**config.mk**
```make
export PLATFORM = ihp-sg13g2
export DESIGN_NAME = sub_64bit_pipe_flat
export DESIGN_NICKNAME = d
export VERILOG_FILES = /design/src/rtl/sub_64bit_pipe_if.sv /design/src/rtl/sub_64bit_pipe.sv /design/src/flat_wrapper.sv
export SDC_FILE = /design/constraint.sdc
export NUM_CORES = 1
export LEC_CHECK = 0
export ABC_AREA = 0
export BUFFER_PORTS_ARGS = -buffer_cell sg13g2_buf_4
export CAP_MARGIN = 20
export CORE_ASPECT_RATIO = 2
export CORE_MARGIN = 20
export CORE_UTILIZATION = 40
export CTS_CLUSTER_SIZE = 8
export DETAILED_ROUTE_END_ITERATION = 12
export PLACE_DENSITY_LB_ADDON = 0.08
export SYNTH_ARGS = -nofsm -noshare
export SYNTH_HDL_FRONTEND = slang
export SYNTH_SLANG_ARGS = --single-unit
```
**constraint.sdc**
```tcl
create_clock -name clk -period 2.6 [get_ports clk]
set_input_delay 0.13 -clock clk [delete_from_list [all_inputs] [get_ports clk]]
set_output_delay 0.13 -clock clk [all_outputs]
set_load 0.01 [all_outputs]
```
**src/rtl/sub_64bit_pipe_if.sv**
```systemverilog
// Operand/result handshake bundle for the pipelined subtractor.
// The master side drives operands and consumes results; the slave side is the subtractor.
interface sub_64bit_pipe_if #(
  parameter int unsigned WIDTH = 64
);
  logic             in_valid;
  logic             in_ready;
  logic [WIDTH-1:0] in_a;
  logic [WIDTH-1:0] in_b;
  logic             in_borrow;
  logic             out_valid;
  logic             out_ready;
  logic [WIDTH-1:0] out_d;
  logic             out_borrow;
  logic             out_overflow;
  logic             out_zero;
  logic             out_lt_s;

  modport master (
    output in_valid, in_a, in_b, in_borrow, out_ready,
    input  in_ready, out_valid, out_d, out_borrow, out_overflow, out_zero, out_lt_s
  );

  modport slave (
    input  in_valid, in_a, in_b, in_borrow, out_ready,
    output in_ready, out_valid, out_d, out_borrow, out_overflow, out_zero, out_lt_s
  );
endinterface

```
**src/rtl/sub_64bit_pipe.sv**
```systemverilog
// Two-stage pipelined subtractor: a - b - borrow computed as a + ~b + ~borrow with a
// radix-2 group prefix tree. S1 holds bitwise and 2-bit group g/p, S2 finishes the tree.
module sub_64bit_pipe #(
  parameter int unsigned WIDTH = 64
) (
  input logic              clk,
  input logic              rstn,
  sub_64bit_pipe_if.slave  bus
);
  localparam int unsigned NumGrp = WIDTH / 2;
  localparam int unsigned NumLvl = $clog2(NumGrp);

  logic                s1_valid_q;
  logic [WIDTH-1:0]    a_q, nb_q, g_q, p_q;
  logic                cin_q;
  logic [NumGrp-1:0]   gg_q, gp_q;

  logic                out_valid_q;
  logic [WIDTH-1:0]    out_d_q;
  logic                out_borrow_q, out_overflow_q, out_zero_q, out_lt_s_q;

  logic                s2_free, s1_move, accept;
  logic [WIDTH-1:0]    nb_in, g_in, p_in;
  logic [NumGrp-1:0]   gg_in, gp_in;

  logic [NumGrp-1:0]   gk, pk, gn, pn;
  logic [NumGrp:0]     cg;
  logic [WIDTH-1:0]    carry, sum;
  logic                cout, ovf;

  // Operands and odd-bit generates ride along in S1 but the sum only needs p and the carries.
  logic                unused_s1;
  assign unused_s1 = ^{a_q, nb_q, g_q};

  assign s2_free      = ~out_valid_q | bus.out_ready;
  assign s1_move      = s1_valid_q & s2_free;
  assign bus.in_ready = rstn & (~s1_valid_q | s2_free);
  assign accept       = bus.in_valid & bus.in_ready;

  always_comb begin
    nb_in = ~bus.in_b;
    g_in  = bus.in_a & nb_in;
    p_in  = bus.in_a ^ nb_in;
    gg_in = '0;
    gp_in = '0;
    for (int j = 0; j < int'(NumGrp); j++) begin
      gg_in[j] = g_in[2*j+1] | (p_in[2*j+1] & g_in[2*j]);
      gp_in[j] = p_in[2*j+1] & p_in[2*j];
    end
  end

  // Kogge-Stone over the 2-bit groups, then expand back to per-bit carries.
  always_comb begin
    gk = gg_q;
    pk = gp_q;
    gn = '0;
    pn = '0;
    for (int l = 0; l < int'(NumLvl); l++) begin
      gn = gk;
      pn = pk;
      for (int j = (1 << l); j < int'(NumGrp); j++) begin
        gn[j] = gk[j] | (pk[j] & gk[j-(1<<l)]);
        pn[j] = pk[j] & pk[j-(1<<l)];
      end
      gk = gn;
      pk = pn;
    end
    cg    = {gk | (pk & {NumGrp{cin_q}}), cin_q};
    carry = '0;
    for (int j = 0; j < int'(NumGrp); j++) begin
      carry[2*j]   = cg[j];
      carry[2*j+1] = g_q[2*j] | (p_q[2*j] & cg[j]);
    end
    sum  = p_q ^ carry;
    cout = cg[NumGrp];
    ovf  = carry[WIDTH-1] ^ cout;
  end

  always_ff @(posedge clk) begin
    if (!rstn) begin
      s1_valid_q     <= 1'b0;
      a_q            <= '0;
      nb_q           <= '0;
      g_q            <= '0;
      p_q            <= '0;
      cin_q          <= 1'b0;
      gg_q           <= '0;
      gp_q           <= '0;
      out_valid_q    <= 1'b0;
      out_d_q        <= '0;
      out_borrow_q   <= 1'b0;
      out_overflow_q <= 1'b0;
      out_zero_q     <= 1'b0;
      out_lt_s_q     <= 1'b0;
    end else begin
      if (accept) begin
        a_q   <= bus.in_a;
        nb_q  <= nb_in;
        g_q   <= g_in;
        p_q   <= p_in;
        cin_q <= ~bus.in_borrow;
        gg_q  <= gg_in;
        gp_q  <= gp_in;
      end
      s1_valid_q <= accept | (s1_valid_q & ~s2_free);
      if (s1_move) begin
        out_d_q        <= sum;
        out_borrow_q   <= ~cout;
        out_overflow_q <= ovf;
        out_zero_q     <= (sum == '0);
        out_lt_s_q     <= sum[WIDTH-1] ^ ovf;
      end
      out_valid_q <= s1_move | (out_valid_q & ~bus.out_ready);
    end
  end

  assign bus.out_valid    = out_valid_q;
  assign bus.out_d        = out_d_q;
  assign bus.out_borrow   = out_borrow_q;
  assign bus.out_overflow = out_overflow_q;
  assign bus.out_zero     = out_zero_q;
  assign bus.out_lt_s     = out_lt_s_q;
endmodule

```
**src/flat_wrapper.sv**
```systemverilog
// flat-port wrapper written by rule: the top's interface ports become plain ports
module sub_64bit_pipe_flat 
#(
  parameter int unsigned WIDTH = 64
)
  (clk, rstn, bus_in_valid, bus_in_a, bus_in_b, bus_in_borrow, bus_out_ready, bus_in_ready, bus_out_valid, bus_out_d, bus_out_borrow, bus_out_overflow, bus_out_zero, bus_out_lt_s);
  sub_64bit_pipe_if #(.WIDTH(WIDTH)) bus_i ();
  input logic clk;
  input logic rstn;
  input wire logic [$bits(bus_i.in_valid)-1:0] bus_in_valid;
  input wire logic [$bits(bus_i.in_a)-1:0] bus_in_a;
  input wire logic [$bits(bus_i.in_b)-1:0] bus_in_b;
  input wire logic [$bits(bus_i.in_borrow)-1:0] bus_in_borrow;
  input wire logic [$bits(bus_i.out_ready)-1:0] bus_out_ready;
  output wire logic [$bits(bus_i.in_ready)-1:0] bus_in_ready;
  output wire logic [$bits(bus_i.out_valid)-1:0] bus_out_valid;
  output wire logic [$bits(bus_i.out_d)-1:0] bus_out_d;
  output wire logic [$bits(bus_i.out_borrow)-1:0] bus_out_borrow;
  output wire logic [$bits(bus_i.out_overflow)-1:0] bus_out_overflow;
  output wire logic [$bits(bus_i.out_zero)-1:0] bus_out_zero;
  output wire logic [$bits(bus_i.out_lt_s)-1:0] bus_out_lt_s;
  assign bus_i.in_valid = bus_in_valid;
  assign bus_i.in_a = bus_in_a;
  assign bus_i.in_b = bus_in_b;
  assign bus_i.in_borrow = bus_in_borrow;
  assign bus_i.out_ready = bus_out_ready;
  assign bus_in_ready = bus_i.in_ready;
  assign bus_out_valid = bus_i.out_valid;
  assign bus_out_d = bus_i.out_d;
  assign bus_out_borrow = bus_i.out_borrow;
  assign bus_out_overflow = bus_i.out_overflow;
  assign bus_out_zero = bus_i.out_zero;
  assign bus_out_lt_s = bus_i.out_lt_s;
  sub_64bit_pipe #(.WIDTH(WIDTH)) u_core (.clk(clk), .rstn(rstn), .bus(bus_i));
endmodule
```
**ihp-sg13g2_excerpts/config.mk**
```make
# From ihp-sg13g2/config.mk (excerpt)
# The design's config.mk overrides what is set with ?=.
export DONT_USE_CELLS += \
sg13g2_lgcp_1 \
sg13g2_sighold \
sg13g2_slgcp_1 \
sg13g2_dfrbp_2
export IO_PLACER_V ?= Metal2
export IO_PLACER_H ?= Metal3
export CORE_MARGIN ?= 17.5
export PLACE_DENSITY ?= 0.65
export MIN_ROUTING_LAYER    ?= Metal2
export MAX_ROUTING_LAYER    ?= Metal5
```
**ihp-sg13g2_excerpts/tech.lef**
```lef
# From ihp-sg13g2/lef/sg13g2_tech.lef (excerpt)
LAYER Metal1
  TYPE ROUTING ;
  DIRECTION HORIZONTAL ;
  PITCH 0.42 ;
  WIDTH 0.16 ;
END Metal1
LAYER Metal2
  TYPE ROUTING ;
  DIRECTION VERTICAL ;
  PITCH 0.48 ;
  WIDTH 0.20 ;
END Metal2
LAYER Metal3
  TYPE ROUTING ;
  DIRECTION HORIZONTAL ;
  PITCH 0.42 ;
  WIDTH 0.20 ;
END Metal3
LAYER Metal4
  TYPE ROUTING ;
  DIRECTION VERTICAL ;
  PITCH 0.48 ;
  WIDTH 0.20 ;
END Metal4
LAYER Metal5
  TYPE ROUTING ;
  DIRECTION HORIZONTAL ;
  PITCH 0.42 ;
  WIDTH 0.20 ;
END Metal5
# From ihp-sg13g2/lef/sg13g2_stdcell.lef (excerpt)
SITE CoreSite
  CLASS CORE ;
  SIZE 0.48 BY 3.78 ;
END CoreSite
```
**ihp-sg13g2_excerpts/setRC.tcl**
```tcl
# From ihp-sg13g2/setRC.tcl (excerpt)
# kohm/um and pF/um, for estimates until the routed wires are extracted.
set_layer_rc -layer Metal2 -resistance 2.53519E-03 -capacitance 1.69121E-04
set_layer_rc -layer Metal3 -resistance 1.54329E-03 -capacitance 1.82832E-04
set_layer_rc -layer Metal4 -resistance 6.31424E-04 -capacitance 1.66454E-04
set_layer_rc -layer Metal5 -resistance 6.84051E-04 -capacitance 8.57431E-05
set_wire_rc -signal -resistance 2.07259E-03 -capacitance 1.73072E-04
set_wire_rc -clock -resistance 2.48603E-03 -capacitance 1.44812E-04
```
**ihp-sg13g2_excerpts/cells.lib**
```liberty
/* Parts of the Liberty data used for synthesis and timing (excerpt, values as in the source).
   Cells: for some kinds of gate, the type with the most instances after synthesis of the first run.
   Some cells of the worst setup path after synthesis of the first run are included. Delay tables
   are given for some arcs of that path, cut to the rows and columns near its slews and loads. Of an
   arc's conditions, only those that set its delay on the path are kept. The other tables are
   samples, cut to their first index points. Everything else is left out. */
/* ihp-sg13g2/lib/sg13g2_stdcell_typ_1p20V_25C.lib */
library (sg13g2_stdcell_typ_1p20V_25C) {
  delay_model : table_lookup;
  capacitive_load_unit (1,pf);
  leakage_power_unit : "1pW";
  time_unit : "1ns";
  voltage_unit : "1V";
  nom_temperature : 25;
  nom_voltage : 1.2;
  operating_conditions (sg13g2_stdcell_typ_1p20V_25C) {
    process : 1;
    temperature : 25;
    voltage : 1.2;
  }
  lu_table_template (TIMING_DELAY_7x7ds1) {
    variable_1 : input_net_transition;
    variable_2 : total_output_net_capacitance;
  }
  power_lut_template (passive_POWER_7x1ds1) {
    variable_1 : input_transition_time;
  }
  cell (sg13g2_a21oi_1) {
    area : 9.072;
    cell_leakage_power : 114.477;
    pin (Y) {
      direction : "output";
      function : "!((A1*A2)+B1)";
    }
    pin (A1) {
      direction : "input";
      capacitance : 0.00301392;
    }
    pin (A2) {
      direction : "input";
      capacitance : 0.00304949;
    }
    pin (B1) {
      direction : "input";
      capacitance : 0.00287829;
    }
  }
  cell (sg13g2_a22oi_1) {
    area : 10.8486;
    pin (Y) {
      direction : "output";
      function : "!((A1*A2)+(B1*B2))";
      timing () {
        related_pin : "B1";
        timing_sense : negative_unate;
        timing_type : combinational;
        when : "(A1 * !A2)";
        cell_fall (TIMING_DELAY_7x7ds1) {
          index_1 ("0.0186, 0.0966, 0.174");
          index_2 ("0.001, 0.0234");
          values ( \
            "0.0392895, 0.132523", \
            "0.0650739, 0.169775", \
            "0.0807496, 0.201356" \
          );
        }
      }
    }
    pin (A1) {
      direction : "input";
      capacitance : 0.00310361;
    }
    pin (A2) {
      direction : "input";
      capacitance : 0.00309569;
    }
    pin (B1) {
      direction : "input";
      capacitance : 0.00303787;
    }
    pin (B2) {
      direction : "input";
      capacitance : 0.00301539;
    }
  }
  cell (sg13g2_buf_16) {
    area : 45.36;
    pin (X) {
      direction : "output";
      function : "A";
      timing () {
        related_pin : "A";
        timing_sense : positive_unate;
        timing_type : combinational;
        cell_fall (TIMING_DELAY_7x7ds1) {
          index_1 ("0.0186, 0.0966");
          index_2 ("0.001, 0.3744");
          values ( \
            "0.0631229, 0.12956", \
            "0.100157, 0.167888" \
          );
        }
      }
    }
    pin (A) {
      direction : "input";
      capacitance : 0.0170499;
    }
  }
  cell (sg13g2_dfrbpq_1) {
    area : 48.9888;
    cell_leakage_power : 510.516;
    pin (Q) {
      direction : "output";
      function : "IQ";
      timing () {
        related_pin : "CLK";
        timing_sense : non_unate;
        timing_type : rising_edge;
        cell_fall (TIMING_DELAY_7x7ds1) {
          index_1 ("0.0186, 0.0966");
          index_2 ("0.001, 0.0234");
          values ( \
            "0.154285, 0.209118", \
            "0.191894, 0.246853" \
          );
        }
      }
    }
    pin (CLK) {
      direction : "input";
      capacitance : 0.00276968;
      internal_power () {
        rise_power (passive_POWER_7x1ds1) {
          index_1 ("0.0186, 0.0966");
          values ( \
            "0.0110468, 0.0106605" \
          );
        }
      }
    }
    pin (D) {
      direction : "input";
      capacitance : 0.00141962;
    }
    pin (RESET_B) {
      direction : "input";
      capacitance : 0.00508666;
    }
    ff (IQ,IQN) {
      clear : "RESET_B'";
      clocked_on : "CLK";
      next_state : "D";
    }
  }
  cell (sg13g2_nor2_1) {
    area : 7.2576;
    cell_leakage_power : 82.9235;
    pin (Y) {
      direction : "output";
      function : "!(A+B)";
      timing () {
        related_pin : "A";
        timing_sense : negative_unate;
        timing_type : combinational;
        cell_rise (TIMING_DELAY_7x7ds1) {
          index_1 ("0.0186, 0.0966, 0.174");
          index_2 ("0.001, 0.0234");
          values ( \
            "0.0419479, 0.172917", \
            "0.0656106, 0.20404", \
            "0.078468, 0.231196" \
          );
        }
      }
    }
    pin (A) {
      direction : "input";
      capacitance : 0.00304068;
    }
    pin (B) {
      direction : "input";
      capacitance : 0.00291906;
    }
  }
  cell (sg13g2_o21ai_1) {
    area : 9.072;
    pin (Y) {
      direction : "output";
      function : "!((A1+A2)*B1)";
      timing () {
        related_pin : "A1";
        timing_sense : negative_unate;
        timing_type : combinational;
        cell_fall (TIMING_DELAY_7x7ds1) {
          index_1 ("0.174, 0.3294");
          index_2 ("0.001, 0.0234");
          values ( \
            "0.089886, 0.206298", \
            "0.11147, 0.254549" \
          );
        }
      }
    }
    pin (A1) {
      direction : "input";
      capacitance : 0.00337155;
    }
    pin (A2) {
      direction : "input";
      capacitance : 0.0033406;
    }
    pin (B1) {
      direction : "input";
      capacitance : 0.00320963;
    }
  }
  cell (sg13g2_or3_1) {
    area : 12.7008;
    pin (X) {
      direction : "output";
      function : "(A+B+C)";
      timing () {
        related_pin : "B";
        timing_sense : positive_unate;
        timing_type : combinational;
        cell_fall (TIMING_DELAY_7x7ds1) {
          index_1 ("0.0186, 0.0966");
          index_2 ("0.001, 0.0234");
          values ( \
            "0.128107, 0.203094", \
            "0.156272, 0.231527" \
          );
        }
      }
    }
    pin (A) {
      direction : "input";
      capacitance : 0.00259423;
    }
    pin (B) {
      direction : "input";
      capacitance : 0.00252763;
    }
    pin (C) {
      direction : "input";
      capacitance : 0.00240308;
    }
  }
}
```
## Word-level counts from Yosys, hierarchy flattened

Cells that the tools add are included.

| storage, ports and cells | value |
|---|---|
| flip-flop bits (word level) | 262 |
| bits in latches | 0 |
| RAM bits | 0 |
| bits in read-only memories | 0 |
| memories | 0 |

| cells by class | value |
|---|---|
| add/sub/neg operators | 0 |
| multiply operators | 0 |
| div/mod/pow operators | 0 |
| order comparisons | 0 |
| equality and inequality tests | 0 |
| shift operators | 0 |
| mux-type cells | 0 |
| bitwise logic cells | 570 |
| reductions and logical operators | 1 |

Operator list:

| operator | count |
|---|---|
| $and A1 B1 Y1 | 359 |
| $or A1 B1 Y1 | 197 |
| $xor A64 B64 Y64 | 2 |
| $and A64 B64 Y64 | 1 |
| $logic_not A64 Y1 | 1 |
| $not A64 Y64 | 1 |
| $and A32 B32 Y32 | 1 |
| $or A32 B32 Y32 | 1 |
| $not A1 Y1 | 6 |
| $xor A1 B1 Y1 | 2 |

## Depth between registers and ports, before layout

Gate-level depths: netlist of the first run.

| logic depth | value |
|---|---|
| word-level depth | 15 |
| gate-level depth with buffers | 15 |

## Least setup slack after synthesis of the first run

OpenSTA, ideal clock, no wires.

| timing | value |
|---|---|
| path type | register to register |
| start point | register u_core.gg_q[3] |
| end point | register u_core.out_zero_q (netlist: u_core.bus.out_zero) |
| library setup time | 0.129 ns |
| arrival | 1.772 ns |
| required time | 2.471 ns |
| path slack | 0.699 ns |
| stages on the path, launching flop included | 14 |
| buffers on the path | 3 |
| clock period less this slack | 1.901 ns |
| cell sequence | dfrbpq_1 -> buf_16 -> or3_1 -> buf_4 -> nor2_1 -> a22oi_1 -> buf_4 -> a221oi_1 -> o21ai_1 -> xor2_1 -> or4_1 -> nor4_1 -> nand4_1 -> o21ai_1 |

| on the way | value |
|---|---|
| cells in the longest elaborated chain, start to end | 14 |
| elaborated cells on any way between the ends | 125 |

Ends and longest elaborated chain:

| item | line | RTL |
|---|---|---|
| from (decl) | sub_64bit_pipe.sv:16 | `logic [NumGrp-1:0] gg_q, gp_q;` |
| from (signal assigned) | sub_64bit_pipe.sv:102 | `gg_q <= gg_in;` |
| $and A1 B1 Y1 | sub_64bit_pipe.sv:62 | `gn[j] = gk[j] \| (pk[j] & gk[j-(1<<l)]);` |
| $or A1 B1 Y1 | sub_64bit_pipe.sv:62 |  |
| $and A1 B1 Y1 | sub_64bit_pipe.sv:62 |  |
| $or A1 B1 Y1 | sub_64bit_pipe.sv:62 |  |
| $and A1 B1 Y1 or $or A1 B1 Y1 (tied branches) | sub_64bit_pipe.sv:62 |  |
| $or A1 B1 Y1 or $and A1 B1 Y1 (tied branches) | sub_64bit_pipe.sv:62 |  |
| $and A1 B1 Y1 or $or A1 B1 Y1 (tied branches) | sub_64bit_pipe.sv:62 |  |
| $or A1 B1 Y1 or $and A1 B1 Y1 (tied branches) | sub_64bit_pipe.sv:62 |  |
| $or A1 B1 Y1 | sub_64bit_pipe.sv:62 |  |
| $or A32 B32 Y32 * | sub_64bit_pipe.sv:68 | `cg = {gk \| (pk & {NumGrp{cin_q}}), cin_q};` |
| $and A1 B1 Y1 | sub_64bit_pipe.sv:72 | `carry[2*j+1] = g_q[2*j] \| (p_q[2*j] & cg[j]);` |
| $or A1 B1 Y1 | sub_64bit_pipe.sv:72 |  |
| $xor A64 B64 Y64 * | sub_64bit_pipe.sv:74 | `sum = p_q ^ carry;` |
| $logic_not A64 Y1 * | sub_64bit_pipe.sv:110 | `out_zero_q <= (sum == '0);` |
| to (signal assigned) | sub_64bit_pipe.sv:110 |  |
| to (decl) | sub_64bit_pipe.sv:20 | `logic out_borrow_q, out_overflow_q, out_zero_q, out_lt_s_q;` |

Mark *: on every way between the ends. The rest lies on a longest branch, timed or not.
A chain may end at the register's enable or synchronous reset.

## Final worst setup path of the first run

Same ends and word-level chain as after synthesis.

## The excerpt's cells in the synthesized netlist of the first run

Instances and area:

| cell | count | area of all instances (µm²) |
|---|---|---|
| a21oi_1 | 261 | 2367.8 |
| nor2_1 | 253 | 1836.2 |
| dfrbpq_1 | 231 | 11316.4 |
| o21ai_1 | 90 | 816.5 |
| or3_1 | 9 | 114.3 |
| a22oi_1 | 5 | 54.2 |
| buf_16 | 1 | 45.4 |
| other types (29) | 838 | 8066.8 |
| total | 1688 | 24617.6 |

## Cell delays on the worst setup path before layout of the first run

OpenSTA, ideal clock, no wires.

| launch | value |
|---|---|
| path type | register to register |
| clock arrival at the launching flip-flop | 0.0000 ns |

Arcs:

| cell | arc | transitions | input transition (ns) | fanout | output load (pF) | arc delay (ns) | output arrival (ns) |
|---|---|---|---|---|---|---|---|
| dfrbpq_1 | CLK to Q | rise to fall | 0.0000 | 1 | 0.0168 | 0.1839 | 0.1839 |
| buf_16 | A to X | fall to fall | 0.0597 | 7 | 0.0228 | 0.0865 | 0.2704 |
| or3_1 | B to X | fall to fall | 0.0217 | 1 | 0.0036 | 0.1377 | 0.4082 |
| buf_4 | A to X | fall to fall | 0.0359 | 6 | 0.0179 | 0.0825 | 0.4907 |
| nor2_1 | A to Y | fall to rise | 0.0292 | 2 | 0.0061 | 0.0752 | 0.5658 |
| a22oi_1 | B1 to Y | rise to fall | 0.0741 | 1 | 0.0036 | 0.0692 | 0.6350 |
| buf_4 | A to X | fall to fall | 0.0597 | 5 | 0.0192 | 0.0949 | 0.7299 |
| a221oi_1 | B2 to Y | fall to rise | 0.0309 | 4 | 0.0150 | 0.2364 | 0.9663 |
| o21ai_1 | A1 to Y | rise to fall | 0.2533 | 2 | 0.0081 | 0.1419 | 1.1082 |
| xor2_1 | B to X | fall to fall | 0.0932 | 2 | 0.0054 | 0.1232 | 1.2313 |
| or4_1 | A to X | fall to fall | 0.0702 | 1 | 0.0030 | 0.2112 | 1.4426 |
| nor4_1 | C to Y | fall to rise | 0.0420 | 1 | 0.0029 | 0.1275 | 1.5701 |
| nand4_1 | A to Y | rise to fall | 0.1154 | 1 | 0.0033 | 0.1071 | 1.6772 |
| o21ai_1 | A1 to Y | fall to rise | 0.0884 | 1 | 0.0014 | 0.0953 | 1.7724 |

| end of the path | value |
|---|---|
| arrival | 1.7724 ns |
| required time | 2.4712 ns |
| path slack | 0.6987 ns |

==> impl_metrics.csv, run 1 <==
group,metric,value,unit
status,status,"finished clean",
final_layout,area.growth.synth_to_final,26.2,%
die,die_h,391,um
sta,skew,0.0109,ns
setup_path,max_stage_delay,0.44,ns
clocking,cts_tree,"built",
die,die_area,0.0842,sq mm
clocking,cts.clk_slew.worst_paths,0.02,ns
route,vias,12534,
route,routed_wl,58.1,mm
clocking,htree_levels,3,
route,dr.pass1.iters,5,
final_layout,multi_input_area,0.0119,sq mm
synth,synth_ff_type,"dfrbpq_1",
clocking,clock_latency,0.27,ns
synth,yosys.area_share.simple,27.1,%
synth,synth_mux_area_share,0.811,%
route,postRouteAntennaNets,0,
sta,max_freq,0.427,GHz
power_and_ir_drop,p_sw,1.72,mW
worst_hold_path,min_path_type,"input port to flip-flop",
clocking,cts_num_sinks,231,
grt,antenna_found_initial,0,
synth,synth-compound-area-share,15.2,%
setup_path,start_kind,"flip-flop",
synth,synth_area_leaders,"dfrbpq_1, a21oi_1, nor2_1",
setup_path,worstPathCellList,"or3_1, nor2_1, a22oi_1, a221oi_1, buf_1, xnor2_1, or2_1, or4_1, nor4_2, nand4_1, o21ai_1",
power_and_ir_drop,powerDensity,303,mW/mm^2
job,cap_violations,0,
power_and_ir_drop,p_leak,2020,nW
grt,grt_pass1_vias,12431,
synth,synthDistinctLibCells,36,
synth,yosysTopAreaCell,"dfrbpq_1",
setup_path,endpoint_kind,"flip-flop",
setup_path,path_delay_family,"simple AND/OR/NAND/NOR gates",
power_and_ir_drop,intPower,7.69,mW
final_layout,drive_gt1_share,11.8,%
die,ios,203,
sta,tightestPinTransition,0.491,ns
final_layout,register_area,0.0113,sq mm
clocking,cts_max_path_buffers,3,
power_and_ir_drop,power.share.combinational,9.2,%
grt,grt_pass1_wl,87.2,mm
route,drt_iter0_markers,665,
synth,synthXorXnorAreaFrac,5.19,%
setup_path,cp_num_buf_inv,1,
clocking,cts-root-buf,"buf_16",
setup_path,crit_type,"flip-flop to flip-flop",
sta,drv_fanout,0,
synth,syn_area,0.0246,sq mm
route,wl_per_cell,26.7,um
die,well_tap_count,0,
synth,seq_area_frac_synth,46.0,%
power_and_ir_drop,p_total,9.42,mW
setup_path,cp.required,2.73,ns
placed_design,post_dp_cell_area,0.0291,sq mm
sta,setup_violations,0,
grt,grt.total_usage,9.10,%
final_layout,diodes,0,
placed_design,post-place-cells,2130,
sta,relSlewSlack,80.4,%
die,row_count,92,
synth,synthCells,1688,
synth,ys_warn_count,1,
clocking,cts_buffers,38,
die,coreArea,0.0609,sq mm
final_layout,layout.nets,2307,
sta,slew_violations,0,
setup_path,cp.arrival,2.47,ns
sta,finalSetupTns,0,ns
sta,hold_viol_final,0,
route,viasPerCell,5.76,
setup_path,cpMaxStageDelayCell,"a221oi_1",
final_layout,stdcell_count,2176,
placed_design,port_buffers,202,
grt,grt_max_degree,9,
power_and_ir_drop,switching_share,18.3,%
power_and_ir_drop,clkPwrFrac,36.4,%
final_layout,fillCellCount,3632,
clocking,cts_hold_buf,0,
synth,avgSynthCellArea,14.6,sq um
synth,synth-seq-cells,231,
die,start_util,40.4,%
placed_design,place_congestion,0.522,
synth,synth_comb_area_leader,"simple AND/OR/NAND/NOR gates",
final_layout,stdcell_area,0.0311,sq mm
synth,synth_top_area_share,46.0,%
sta,period_minus_slack,2.34,ns
sta,rsz0062_at_grt,"false",
grt,overflow,0,
die,dieWidth,215,um
placed_design,post-dp-hpwl,48.3,mm
route,drc,0,
setup_path,cp_max_fo,7,
power_and_ir_drop,peakVddDrop,10.4,mV
power_and_ir_drop,seqPwrFrac,54.4,%
sta,fin_crit_sh,90.1,%
[per-stage QoR]
step | utilization, % | hold slack (ns) | setup WS [ns]
after detailed placement | 47.8 | 0.282 | 0.162
after global routing | 51.0 | 0.00469 | 0.0206
final | 51.0 | 0.0697 | 0.257
after CTS | 50.9 | 0.0202 | 0.122
after floorplan | - | 0.251 | 0.699
after global placement | 47.8 | 0.282 | 0.230
[cell type report]
cell class	instances	area share (%)
clock buffers	41	5.98
clock inverters	1	0.0175
inverters	67	1.17
multi-input cells	1271	38.4
flip-flops and latches	231	36.4
tie cells	231	5.39
repair buffers	334	12.6
[cells in the mapped netlist (all sizes together), types with 15 or more instances]
cell	instances
a21oi	262
nor2	254
dfrbpq	231
nand2	137
buf	118
nor3	99
o21ai	90
nand2b	75
inv	67
xor2	56
nand3	52
and2	44
nand3b	33
xnor2	32
a21o	22
nand4	16
a221oi	15
[worst paths after layout]
check,start,cells after the start,slack (ns),end
hold reg to reg,u_core.p_q[17]$_SDFFE_PN0P_,2,0.29,u_core.p_q[17]$_SDFFE_PN0P_
hold / removal,bus_in_valid,3,0.07,u_core.s1_valid_q$_SDFF_PN0_
setup reg to reg,u_core.gg_q[3]$_SDFFE_PN0P_,11,0.26,u_core.bus.out_zero$_SDFFE_PN0P_
setup / recovery,u_core.gg_q[3]$_SDFFE_PN0P_,11,0.26,u_core.bus.out_zero$_SDFFE_PN0P_
[cell families (layout without fill, tap and decap cells)]
family                    Yosys count  count (layout)
AOI/OAI and AO/OA                 394             394
xor gates and xnor gates           88              88
muxes                              11              11
buffers and inverters             185             443
and+or+nand+nor                   778             778
other                               1             231
DFF                               231             231
[power by group through the flow]
stage | combinational (mW) | sequential, mW | clock [mW]
final | 0.865 | 5.12 | 3.43
after floorplan | 0.539 | 5.11 | 0
after global placement | 0.851 | 5.16 | 0
after detailed placement | 0.859 | 5.16 | 0
after CTS | 0.863 | 5.12 | 3.48
after global routing | 0.968 | 5.14 | 3.61
[routing by layer]
metal	routed length, um	track usage (%)	vias up
Metal1	-	-	6649
Metal2	31500	23.4	5603
Metal3	24700	13.8	280
Metal4	1900	0.0665	2
Metal5	3	0	-
[timing repair]
action,4_1_cts,5_1_grt
setup buffers,0,4
endpoints found under the hold margin,0,0
gates resized for setup,0,3
setup endpoints to repair,0,4
[tightest hold or removal path: stages]
cell     delay [ns]
buf_4          0.09
a21oi_1        0.05
nor2_1         0.03
[registers in the layout, indices dropped and copies added (netlist names)]
name	cells
u_core.bus.out_borrow	1
u_core.bus.out_d	64
u_core.bus.out_lt_s	1
u_core.bus.out_overflow	1
u_core.bus.out_valid	1
u_core.bus.out_zero	1
u_core.cin_q	1
u_core.g_q	32
u_core.gg_q	32
u_core.gp_q	32
u_core.p_q	64
u_core.s1_valid_q	1
[cells in the final DEF (no fill, tap or decap), types with 5 or more instances in the layout]
cell      synthesis  layout
a22oi_1           5       5
dfrbpq_1        231     231
or3_1             9       9
nand3b_1         33      33
a21oi_1         261     260
xnor2_1          32      32
o21ai_1          90      90
nor2b_1          13      13
a21o_1           22      22
xor2_1           56      56
nand4_1          16      16
nor3_1           98      98
and3_1            8       8
nand3_1          52      52
mux2_1           11      11
tiehi             1     231
or2_1            11      11
buf_4             5     204
nand2b_1         75      75
nand2_1         136     136
inv_1            67      68
and2_1           44      44
buf_1            98     126
or4_1             5       5
buf_16            1      41
and4_1            8       8
nor2_1          253     253
a221oi_1         15      15
nor4_1           13      11
Power figures use the tool's default switching activity.
==> run 2: changes to the inputs <==
--- a/config.mk
+++ b/config.mk
@@ -13,6 +13,7 @@
 export CORE_UTILIZATION = 40
 export CTS_CLUSTER_SIZE = 8
 export DETAILED_ROUTE_END_ITERATION = 12
+export MAX_ROUTING_LAYER = Metal4
 export PLACE_DENSITY_LB_ADDON = 0.08
 export SYNTH_ARGS = -nofsm -noshare
 export SYNTH_HDL_FRONTEND = slang
==> impl_metrics.csv, run 2 (synthesis gave the netlist of run 1 again) <==
group,metric,value,unit
status,status,"finished clean",
clocking,cts_num_sinks,231,
setup_path,cpMaxStageDelayCell,"a221oi_1",
clocking,cts_hold_buf,0,
final_layout,mostFrequentLayoutCells,"a21oi_1, nor2_1, dfrbpq_1, tiehi, buf_4",
die,row_count,92,
route,metal4_length,2.17,mm
placed_design,post-dp-hpwl,48.3,mm
clocking,cts_max_path_buffers,3,
sta,tightestPinTransition,0.454,ns
setup_path,cp.required,2.73,ns
clocking,cts_buffers,38,
die,die_h,391,um
worst_hold_path,whs_endpoint,"u_core.s1_valid_q$_SDFF_PN0_",
job,cap_violations,0,
placed_design,place_congestion,0.649,
setup_path,cp_num_buf_inv,1,
clocking,cts.clk_slew.worst_paths,0.02,ns
power_and_ir_drop,seqPwrFrac,54.3,%
clocking,clock_latency,0.27,ns
power_and_ir_drop,clkPwrFrac,36.5,%
setup_path,worstPathCellList,"nor3_2, or3_2, a22oi_1, a221oi_1, buf_1, xnor2_1, or2_1, or4_1, nor4_2, nand4_1, o21ai_1",
setup_path,start_kind,"flip-flop",
final_layout,layout.nets,2307,
clocking,htree_levels,3,
setup_path,path_delay_family,"simple AND/OR/NAND/NOR gates",
sta,setup_violations,0,
setup_path,crit_type,"flip-flop to flip-flop",
sta,skew,0.0106,ns
sta,hold_viol_final,0,
setup_path,worstRegToRegCells,11,
power_and_ir_drop,p_total,9.43,mW
sta,slew_violations,0,
die,well_tap_count,0,
setup_path,r2r-start,"u_core.gg_q[3]$_SDFFE_PN0P_",
power_and_ir_drop,peakVddDrop,10.4,mV
final_layout,fillCellCount,3631,
die,die_area,0.0842,sq mm
sta,rsz0062_at_grt,"false",
route,postRouteAntennaNets,0,
sta,max_freq,0.434,GHz
final_layout,drive_gt1_share,11.8,%
worst_hold_path,min_path_type,"input port to flip-flop",
setup_path,max_stage_delay,0.42,ns
die,coreArea,0.0609,sq mm
setup_path,cp_max_fo,7,
route,dr.pass1.iters,5,
setup_path,r2r-end,"u_core.bus.out_zero$_SDFFE_PN0P_",
route,routed_wl,58.1,mm
power_and_ir_drop,switching_share,18.3,%
route,metal2_length,31.2,mm
route,wl_metal3,24.8,mm
worst_hold_path,min_from,"bus_in_valid",
die,ios,203,
grt,grt_pass1_wl,87.4,mm
power_and_ir_drop,intPower,7.69,mW
route,vias,12532,
sta,fin_crit_sh,88.6,%
grt,grt.total_usage,12.5,%
final_layout,final_common_cell,"a21oi_1",
final_layout,stdcell_count,2176,
placed_design,post_dp_cell_area,0.0291,sq mm
power_and_ir_drop,p_leak,2020,nW
clocking,cts_tree,"built",
route,drc,0,
grt,overflow,0,
route,drt_iter0_markers,638,
sta,period_minus_slack,2.30,ns
route,wl_per_cell,26.7,um
setup_path,endpoint_kind,"flip-flop",
setup_path,rrSetupSlack,0.30,ns
route,highest_layer,"Metal4",
final_layout,area.growth.synth_to_final,26.3,%
placed_design,port_buffers,202,
final_layout,stdcell_area,0.0311,sq mm
sta,relSlewSlack,81.9,%
sta,drv_fanout,0,
final_layout,diodes,0,
sta,finalSetupTns,0,ns
setup_path,cp.arrival,2.43,ns
die,start_util,40.4,%
route,viasPerCell,5.76,
grt,grt_pass1_vias,12516,
clocking,cts-root-buf,"buf_16",
die,dieWidth,215,um
power_and_ir_drop,powerDensity,303,mW/mm^2
worst_hold_path,hold_path_depth,3,
grt,grt_max_degree,9,
placed_design,post-place-cells,2130,
grt,antenna_found_initial,0,
power_and_ir_drop,power.share.combinational,9.2,%
power_and_ir_drop,p_sw,1.73,mW
sta,whs,0.0713,ns
## run 2: power by group through the flow
stage	clock [mW]	sequential (mW)	combinational, mW
2_1_floorplan	0	5.11	0.539
3_3_place_gp	0	5.16	0.851
3_5_place_dp	0	5.16	0.859
4_1_cts	3.48	5.12	0.863
5_1_grt	3.61	5.14	0.968
6_report	3.44	5.12	0.864
## run 2: area by class of cell
class | count | area [sq um] | area share, %
Tie cell | 231 | 1680 | 5.39
Clock inverter | 1 | 5.44 | 0.0175
Timing Repair Buffer | 334 | 3940 | 12.7
Inverter | 67 | 365 | 1.17
Sequential cell | 231 | 11300 | 36.4
Clock buffer | 41 | 1860 | 5.98
Multi-Input combinational cell | 1271 | 11900 | 38.4
## run 2: repair_timing
action,CTS,global route
setup buffers,0,4
setup endpoints to repair,0,1
gates resized for setup,0,3
## run 2: metal layers
metal | up-vias | GRT usage [%]
Metal1 | 6644 | -
Metal2 | 5599 | 23.4
Metal3 | 289 | 13.8
Metal4 | 0 | 0.0665
Metal5 | - | -
## run 2: worst max path at each step
stage	startpoint	to	slack [ns]	cells after the start
after floorplan	u_core.gg_q[3]$_SDFFE_PN0P_	u_core.bus.out_zero$_SDFFE_PN0P_	0.70	13
after global placement	u_core.gp_q[9]$_SDFFE_PN0P_	u_core.bus.out_zero$_SDFFE_PN0P_	0.23	10
after detailed placement	u_core.gp_q[9]$_SDFFE_PN0P_	u_core.bus.out_zero$_SDFFE_PN0P_	0.16	10
after CTS	u_core.gp_q[9]$_SDFFE_PN0P_	u_core.bus.out_zero$_SDFFE_PN0P_	0.12	10
after global routing	u_core.cin_q$_SDFFE_PN0P_	u_core.bus.out_zero$_SDFFE_PN0P_	0.02	11
final	u_core.gg_q[3]$_SDFFE_PN0P_	u_core.bus.out_zero$_SDFFE_PN0P_	0.30	11
## run 2: worst min-delay path: stages
cell and delay, ns:
buf_4 0.09, a21oi_1 0.05, nor2_1 0.03
## run 2: stage by stage
step	setup WS (ns)	util (%)
final	0.298	51.0
after floorplan	0.699	-
after CTS	0.122	50.9
after detailed placement	0.162	47.8
after global routing	0.0210	51.0
after global placement	0.230	47.8
